===== config.mk =====
export PLATFORM = ihp-sg13g2
export DESIGN_NAME = input_stream_cell
export DESIGN_NICKNAME = d
export VERILOG_FILES = /design/src/rtl/nn_pkg.sv /design/src/rtl/input_stream_cell_pingpong_bank.sv /design/src/rtl/input_stream_cell.sv
export SDC_FILE = /design/constraint.sdc
export NUM_CORES = 1
export LEC_CHECK = 0
export ABC_AREA = 1
export BUFFER_PORTS_ARGS = -buffer_cell sg13g2_buf_2
export CAP_MARGIN = 20
export CORE_ASPECT_RATIO = 0.6
export CORE_MARGIN = 20
export CORE_UTILIZATION = 58
export DETAILED_ROUTE_END_ITERATION = 7
export PLACE_DENSITY = 0.81
export SYNTH_ARGS = -nofsm -noshare
export SYNTH_HDL_FRONTEND = slang
export SYNTH_SLANG_ARGS = --single-unit

===== constraint.sdc =====
create_clock -name clk -period 1.31 [get_ports clk]
set_input_delay 0.0655 -clock clk [delete_from_list [all_inputs] [get_ports clk]]
set_output_delay 0.0655 -clock clk [all_outputs]
set_load 0.1 [all_outputs]

===== src/rtl/nn_pkg.sv =====
// rtl/nn_pkg.sv - shared widths, constants and stream FSM states for the nn front end
package nn_pkg;

  localparam int DATA_WIDTH_DEFAULT = 32;

  // Sideband value meaning "no result": the flag bit (MSB) is low.
  localparam logic [DATA_WIDTH_DEFAULT:0] RESULT_NONE = '0;

  typedef enum logic [1:0] {
    ST_IDLE   = 2'd0,
    ST_STREAM = 2'd1,
    ST_GAP    = 2'd2
  } stream_state_t;

endpackage


===== src/rtl/input_stream_cell_pingpong_bank.sv =====
// rtl/input_stream_cell_pingpong_bank.sv - two-bank register file with per-bank full flags
module pingpong_bank #(
  parameter int DW    = 32,
  parameter int DEPTH = 4,
  parameter int AW    = 2
) (
  input  logic          clk,
  input  logic          reset_n,
  input  logic          i_wr_en,
  input  logic          i_wr_bank,
  input  logic [AW-1:0] i_wr_addr,
  input  logic [DW-1:0] i_wr_data,
  input  logic          i_set_full,
  input  logic          i_clr_en,
  input  logic          i_clr_bank,
  input  logic          i_rd_bank,
  input  logic [AW-1:0] i_rd_addr,
  output logic [DW-1:0] o_rd_data,
  output logic [1:0]    o_full
);

  logic [DW-1:0] r_mem [2][DEPTH];
  logic [1:0]    r_full;
  logic [1:0]    w_full_nxt;

  // Word storage; cleared on reset so no stale vector survives
  always_ff @(posedge clk or negedge reset_n) begin
    if (!reset_n) begin
      for (int b = 0; b < 2; b++) begin
        for (int a = 0; a < DEPTH; a++) begin
          r_mem[b][a] <= '0;
        end
      end
    end else if (i_wr_en) begin
      r_mem[i_wr_bank][i_wr_addr] <= i_wr_data;
    end
  end

  // Full-flag update: a clear on one bank and a set on the other both land
  always_comb begin
    w_full_nxt = r_full;
    if (i_clr_en) begin
      w_full_nxt[i_clr_bank] = 1'b0;
    end
    if (i_wr_en && i_set_full) begin
      w_full_nxt[i_wr_bank] = 1'b1;
    end
  end

  // Full-flag register
  always_ff @(posedge clk or negedge reset_n) begin
    if (!reset_n) begin
      r_full <= 2'b00;
    end else begin
      r_full <= w_full_nxt;
    end
  end

  assign o_rd_data = r_mem[i_rd_bank][i_rd_addr];
  assign o_full    = r_full;

endmodule


===== src/rtl/input_stream_cell.sv =====
// rtl/input_stream_cell.sv - ping-pong input buffer streaming index/value/enable vectors
module input_stream_cell
  import nn_pkg::*;
#(
  parameter int DATA_WIDTH    = DATA_WIDTH_DEFAULT,
  parameter int WEIGHT_AMOUNT = 4,
  parameter int MIN_GAP       = 1
) (
  input  logic                  clk,
  input  logic                  reset_n,
  input  logic                  in_valid,
  output logic                  in_ready,
  input  logic [DATA_WIDTH-1:0] in_data,
  output logic [DATA_WIDTH-1:0] output_index,
  output logic [DATA_WIDTH-1:0] output_value,
  output logic [DATA_WIDTH:0]   output_result,
  output logic                  output_enable,
  output logic [15:0]           vector_count
);

  localparam int               PTR_W    = (WEIGHT_AMOUNT > 1) ? $clog2(WEIGHT_AMOUNT) : 1;
  localparam logic [PTR_W-1:0] LAST_PTR = PTR_W'(WEIGHT_AMOUNT - 1);
  localparam logic [3:0]       GAP_LEN  = 4'(MIN_GAP);

  logic                  r_load_bank;
  logic [PTR_W-1:0]      r_load_ptr;
  logic                  r_stream_bank;
  logic [PTR_W-1:0]      r_elem_ptr;
  stream_state_t         r_state;
  logic [3:0]            r_gap_cnt;
  logic                  r_out_en;
  logic [DATA_WIDTH-1:0] r_out_idx;
  logic [DATA_WIDTH-1:0] r_out_val;
  logic [15:0]           r_vec_cnt;

  logic [1:0]            w_full;
  logic                  w_xfer;
  logic                  w_last_load;
  logic [DATA_WIDTH-1:0] w_rd_data;
  stream_state_t         w_next_state;
  logic                  w_emit;
  logic                  w_emit_bank;
  logic [PTR_W-1:0]      w_emit_ptr;
  logic                  w_end;
  logic                  w_en_d;
  logic [DATA_WIDTH-1:0] w_idx_d;
  logic [DATA_WIDTH-1:0] w_val_d;

  assign in_ready    = ~w_full[r_load_bank];
  assign w_xfer      = in_valid & in_ready;
  assign w_last_load = w_xfer && (r_load_ptr == LAST_PTR);

  pingpong_bank #(
    .DW    (DATA_WIDTH),
    .DEPTH (WEIGHT_AMOUNT),
    .AW    (PTR_W)
  ) u_bank (
    .clk        (clk),
    .reset_n    (reset_n),
    .i_wr_en    (w_xfer),
    .i_wr_bank  (r_load_bank),
    .i_wr_addr  (r_load_ptr),
    .i_wr_data  (in_data),
    .i_set_full (w_last_load),
    .i_clr_en   (w_end),
    .i_clr_bank (r_stream_bank),
    .i_rd_bank  (w_emit_bank),
    .i_rd_addr  (w_emit_ptr),
    .o_rd_data  (w_rd_data),
    .o_full     (w_full)
  );

  // Load pointer and bank advance on each accepted word; bank flips after the last one
  always_ff @(posedge clk or negedge reset_n) begin
    if (!reset_n) begin
      r_load_ptr  <= '0;
      r_load_bank <= 1'b0;
    end else if (w_xfer) begin
      if (w_last_load) begin
        r_load_ptr  <= '0;
        r_load_bank <= ~r_load_bank;
      end else begin
        r_load_ptr  <= r_load_ptr + 1'b1;
      end
    end
  end

  // Stream FSM state register
  always_ff @(posedge clk or negedge reset_n) begin
    if (!reset_n) begin
      r_state <= ST_IDLE;
    end else begin
      r_state <= w_next_state;
    end
  end

  // Next state, plus which element (if any) gets registered onto the outputs this edge
  always_comb begin
    w_next_state = r_state;
    w_emit       = 1'b0;
    w_emit_bank  = r_stream_bank;
    w_emit_ptr   = '0;
    w_end        = 1'b0;
    case (r_state)
      ST_IDLE: begin
        if (w_full[r_stream_bank]) begin
          w_next_state = ST_STREAM;
          w_emit       = 1'b1;
        end
      end
      ST_STREAM: begin
        if (r_elem_ptr == LAST_PTR) begin
          // Last element has been on the outputs for a cycle: release the bank
          w_end = 1'b1;
          if (MIN_GAP > 0) begin
            w_next_state = ST_GAP;
          end else if (w_full[~r_stream_bank]) begin
            w_next_state = ST_STREAM;
            w_emit       = 1'b1;
            w_emit_bank  = ~r_stream_bank;
          end else begin
            w_next_state = ST_IDLE;
          end
        end else begin
          w_emit     = 1'b1;
          w_emit_ptr = r_elem_ptr + 1'b1;
        end
      end
      ST_GAP: begin
        if (r_gap_cnt == GAP_LEN) begin
          if (w_full[r_stream_bank]) begin
            w_next_state = ST_STREAM;
            w_emit       = 1'b1;
          end else begin
            w_next_state = ST_IDLE;
          end
        end
      end
      default: w_next_state = ST_IDLE;
    endcase
  end

  // Output register next values: zeros whenever nothing is emitted
  always_comb begin
    w_en_d  = w_emit;
    w_idx_d = '0;
    w_val_d = '0;
    if (w_emit) begin
      w_idx_d = DATA_WIDTH'(w_emit_ptr);
      w_val_d = w_rd_data;
    end
  end

  // Stream bookkeeping: element pointer, stream bank, gap counter, completed vectors
  always_ff @(posedge clk or negedge reset_n) begin
    if (!reset_n) begin
      r_elem_ptr    <= '0;
      r_stream_bank <= 1'b0;
      r_gap_cnt     <= '0;
      r_vec_cnt     <= '0;
    end else begin
      if (w_emit) begin
        r_elem_ptr <= w_emit_ptr;
      end
      if (w_end) begin
        r_stream_bank <= ~r_stream_bank;
        r_vec_cnt     <= r_vec_cnt + 16'd1;
      end
      if (w_end) begin
        r_gap_cnt <= 4'd1;
      end else if (r_state == ST_GAP && w_next_state == ST_GAP) begin
        r_gap_cnt <= r_gap_cnt + 4'd1;
      end else begin
        r_gap_cnt <= '0;
      end
    end
  end

  // Registered stream outputs
  always_ff @(posedge clk or negedge reset_n) begin
    if (!reset_n) begin
      r_out_en  <= 1'b0;
      r_out_idx <= '0;
      r_out_val <= '0;
    end else begin
      r_out_en  <= w_en_d;
      r_out_idx <= w_idx_d;
      r_out_val <= w_val_d;
    end
  end

  assign output_enable = r_out_en;
  assign output_index  = r_out_idx;
  assign output_value  = r_out_val;
  assign output_result = (DATA_WIDTH + 1)'(RESULT_NONE);
  assign vector_count  = r_vec_cnt;

endmodule


# == Word-level counts from Yosys, hierarchy flattened ==
# Cells that the tools add are included.
# W data, S select, Z words.
# word_totals
elab_cells,98
output_inout_bits,115
regBits,351
# op_classes
n_reduce_logical,9
n_lt_le_gt_ge,10
n_bitwise,11
mux,39
eq_ne,6
addsub,4
# ops
op,n
$mux W128,4
$bwmux W256,1
$demux W128 S1,1
$mux W32,4
$bmux W32 S2,1
$demux W32 S2,1
$mux W2,9
$add A16 B1 Y16 const B,1
$mux W1,12
$eq A2 B2 Y1 const B,4
$mux W4,2
$logic_and A1 B1 Y1,7
$ge A3 B3 Y1 const B,2
$not A2 Y3,2
$pmux W2 S3,1
$add A2 B1 Y2 const B,2
$add A4 B1 Y4 const B,1
$eq A4 B1 Y1 const B,1
$ge A2 B2 Y1 const B,2
$lt A1 B2 Y1 const B,2
$not A1 Y2,2
$lt A3 B1 Y1 const B,1
$not A1 Y1,3
$pmux W1 S3,1
other kinds (10),12

# == Longest topological paths before layout ==
# logic_depth
word_depth,9
depth_mapped,12

# == By module ==
# Synthesis repeated with hierarchy kept, for this count alone.
# hier_totals
cells_unflattened,1926
area_unflattened_um2,29797.9
# by_module_without_submodules
module,area_per_inst_um2,cells_per_inst,n_inst
pingpong_bank,25076.8,1669,1
input_stream_cell,4721.0,257,1

# == Worst setup path before layout ==
# OpenSTA, ideal clock, no wires.
# synth_path
kind,register to register
from,register r_state[0]
to,"register r_vec_cnt[10], in the netlist vector_count[10]"
setup_slack_ps,-277
period_less_slack_ps,1587
setup_time_ps,138
arrival_time_ps,1450
path_stages_with_launch,13
n_path_buf,0
t_required_ps,1172
cell_sequence,dfrbpq_1 -> inv_2 -> nor2_2 -> nand3_1 -> nor3_2 -> nand2_2 -> nor2b_2 -> nand2_2 -> nor2b_2 -> nand2_2 -> nor2_2 -> nand2_1 -> xnor2_1
# synth_between
elab_chain_cells,2
# synth_rtl
element,line_no,rtl
"start, declared",input_stream_cell.sv:29,stream_state_t r_state;
"start signal, assigned",input_stream_cell.sv:93,r_state <= w_next_state;
$eq A2 B1 Y1,input_stream_cell.sv:104,case (r_state)
$mux W1,input_stream_cell.sv:104,
"end signal, assigned",input_stream_cell.sv:167,r_vec_cnt <= r_vec_cnt + 16'd1;
"end, declared",input_stream_cell.sv:34,logic [15:0] r_vec_cnt;
# No other way between the ends.
# A chain may end at the register's enable or synchronous reset.

# == Final worst setup path ==
# Same ends and word-level chain as after synthesis.

==> impl_results.md <==
* Clock network power share at 18.4%
* Final setup viols at 1
* Iteration-0 DRC Markers at 690
* Fin crit share at 102%
* Post-Syn Area at 0.0266 mm2
* Arr. time, crit path at 1520 ps
* Top area cells in the synthesized netlist: dfrbpq_1 59%, o21ai_1 9.1%, nand2_1 7.6%
* Yosys warnings at 1
* PD cells at 1290 mW/mm2
* First-pass GRT wire length at 82500 um
* Skew-Pair Late Insertion Delay at 310 ps
* DR DRC count at 0
* Tot Pwr at 41.4 mW
* Vias per inst at 6.16
* GRT overflow at 0
* Metal3 Wirelength at 25600 um
* Slew Limit Fails at 0
* CTS tree: built
* RSZ-0062 raised after global routing: true
* WL per Instance at 28.0 um
* Leak at 1050 nW
* Htree depth at 3
* Initial Utilization at 59.2%
* Required @ worst endpoint at 1500 ps
* Syn_area_per_cell at 16.6 um2
* Post-layout util at 71.4%
* Slew HR at 89.0%
* Ports at 150
* Metal4 WL at 1390 um
* DRT Pass-1 Iters at 5
* Cts bufs inserted at 49
* Clock Tree Buf Depth at 3
* Min setup slack post-route at -23.4 ps
* Die width at 316 um
* Final hold vios at 0
* Final Net Count at 1970
* All-Layer GR Usage at 10.5%
* CP endpoint kind: flip-flop
* Commonest non-fill, non-tap cell in the layout: dfrbpq_1
* Max-fanout violation count at 0
* DP HPWL at 40600 um
* Failing checks: setup timing
* Min Tclk post-route at 1330 ps
* Post-synth top area share at 59.0%
* WL Metal2 at 27200 um
* Core area at 0.0449 mm2
* Largest net degree at the start of global routing at 9
* Routed via count at 11900
* Synth unique cells at 27
* # diodes at 0
* Worst setup SP type: flip-flop
* Peak Freq at 750 MHz
* Max cap viols at 0
* Non-filler cells, final at 1933
* Die height at 206 um
* Hold WC Path Type: in2async
* Seq/Total Area, Yosys at 59.0%
* Post-synth top area cell: dfrbpq_1
* Initial antenna violation count at 0
* CTS Sinks at 320
* GP Congestion at 0.477
* Sequential power share at 49.3%
* DIE AREA at 0.0651 mm2
* Aggregate routed wire length at 54200 um
* Port bufs at 86
* Well Taps at 0
* Sw Pwr at 12.0 mW
* Dpl cells at 1837
* Routed Antenna Nets at 0
* Clock skew at 8.42 ps
* Clock Tree Root: buf_8
* Vias in the first global route at 12200
* Status: finished, violations left
* Area Overhead vs Synth at 20.6%
* Critical path class: reg2reg
* Actual slew at the worst max-slew pin at 276 ps
* Crit path max fanout at 3
* Max VDD drop at 0.0162 V
* Std cell rows at 43
* Comb power frac at 32.2%
* Sw frac at 29.0%
* Share of cells above drive strength 1 at 15.6%
* Clock-pin slew on the worst setup and hold paths at 30 ps
* Synth Instances at 1598
* Internal power at 29.4 mW
* Most frequent cells in the layout: 308 x dfrbpq_1, 271 x nand2_1, 265 x o21ai_1, 158 x buf_1, 133 x buf_2
* Yosys reg bits at 320
==> final timing paths <==
path                                                     from                       endpoint  slack (ps)  cells after the start
worst max-delay path                     r_state[0]$_DFF_PN0_   vector_count[10]$_DFFE_PN0P_         -20                     12
worst min-delay path                                  reset_n  u_bank.r_mem[185]$_DFFE_PN0P_         100                      2
worst max register to register           r_state[0]$_DFF_PN0_   vector_count[10]$_DFFE_PN0P_         -20                     12
worst min register to register  u_bank.r_mem[130]$_DFFE_PN0P_  u_bank.r_mem[130]$_DFFE_PN0P_         290                      2
max in group asynchronous                             reset_n   u_bank.r_mem[46]$_DFFE_PN0P_         710                      4
min in group clk                                   in_data[4]   u_bank.r_mem[68]$_DFFE_PN0P_         130                      3
==> layer usage <==
layer	up-vias	GRT usage [%]	part of all wire (%)
Metal5	-	0	0.046
Metal4	5	0.0527	2.6
Metal3	262	18.6	47
Metal2	5574	24.0	50
Metal1	6075	-	-
==> cell families after synthesis <==
group | after synthesis | synth area share, %
multiplexers | 32 | 2.19
AO/OA/AOI/OAI | 428 | 14.9
other | 1 | 0.0273
flip-flops | 320 | 59.0
AND/OR/NAND/NOR | 509 | 15.4
XOR/XNOR | 18 | 0.984
buffers and inverters | 290 | 7.52
==> power groups by stage <==
stage	Combinational, mW	Clock [mW]	Sequential [mW]
2_1_floorplan	7.22	0	21.4
3_3_place_gp	12.0	0	20.4
3_5_place_dp	12.5	0	20.5
4_1_cts	12.7	7.66	20.4
5_1_grt	14.5	8.00	20.7
6_report	13.4	7.63	20.5
==> synth_stat cells (all sizes together) <==
cell and number:
dfrbpq 320, nand2 281, o21ai 265, buf 171, a21oi 130, inv 119, nand2b 98, nand3 69
nor2 44, a22oi 32, mux2 32, xnor2 16, nor3 8, nor2b 5, nor4 2, xor2 2
a21o 1, and3 1, nand4 1, tielo 1
==> per-stage QoR <==
stage               cell area [um2]  setup WS [ps]  TNS [ps]  hold WS, ps
floorplan                     27000          -96.6      -139          163
global placement              29000           18.3         0          237
detailed placement            29000          -52.5      -391          241
CTS                           31600          -7.69     -7.69         79.0
global route                  32000          -91.4      -613         81.4
finish                        32000          -23.4     -23.4          105
==> worst max-delay path: stages (launching register included) <==
cell	delay, ps
dfrbpq_2	190
inv_4	30
nor2_2	80
nand3_1	130
nor3_2	160
nand2_2	100
nor2b_2	80
nand2_2	60
nor2b_2	80
nand2_2	60
nor2_2	90
nand2_2	60
xnor2_1	90
==> sequential cells by signal, indices dropped and copies added, names as in the netlist <==
register / count
r_stream_bank: 1
r_load_bank: 1
r_state: 2
r_elem_ptr: 2
output_value: 32
vector_count: 16
u_bank.o_full: 2
r_gap_cnt: 4
u_bank.r_mem: 256
r_load_ptr: 2
output_index: 2
==> repair_timing <==
| item | 4_1_cts | 5_1_grt |
|---|---|---|
| setup buffers | 0 | 14 |
| hold buffers | 33 | 0 |
| endpoints found under the setup margin | 23 | 136 |
| resized for setup | 4 | 77 |
| pin swaps | 0 | 18 |
| endpoints found under the hold margin | 33 | 0 |
==> layout make-up <==
type	count	area, um2
tie	63	457
multi-input combinational	987	8970
timing repair buffer	395	4210
sequential	320	15700
fill	1934	12800
inverter	119	670
clock buffer	49	2030
Power figures use the tool's default switching activity.
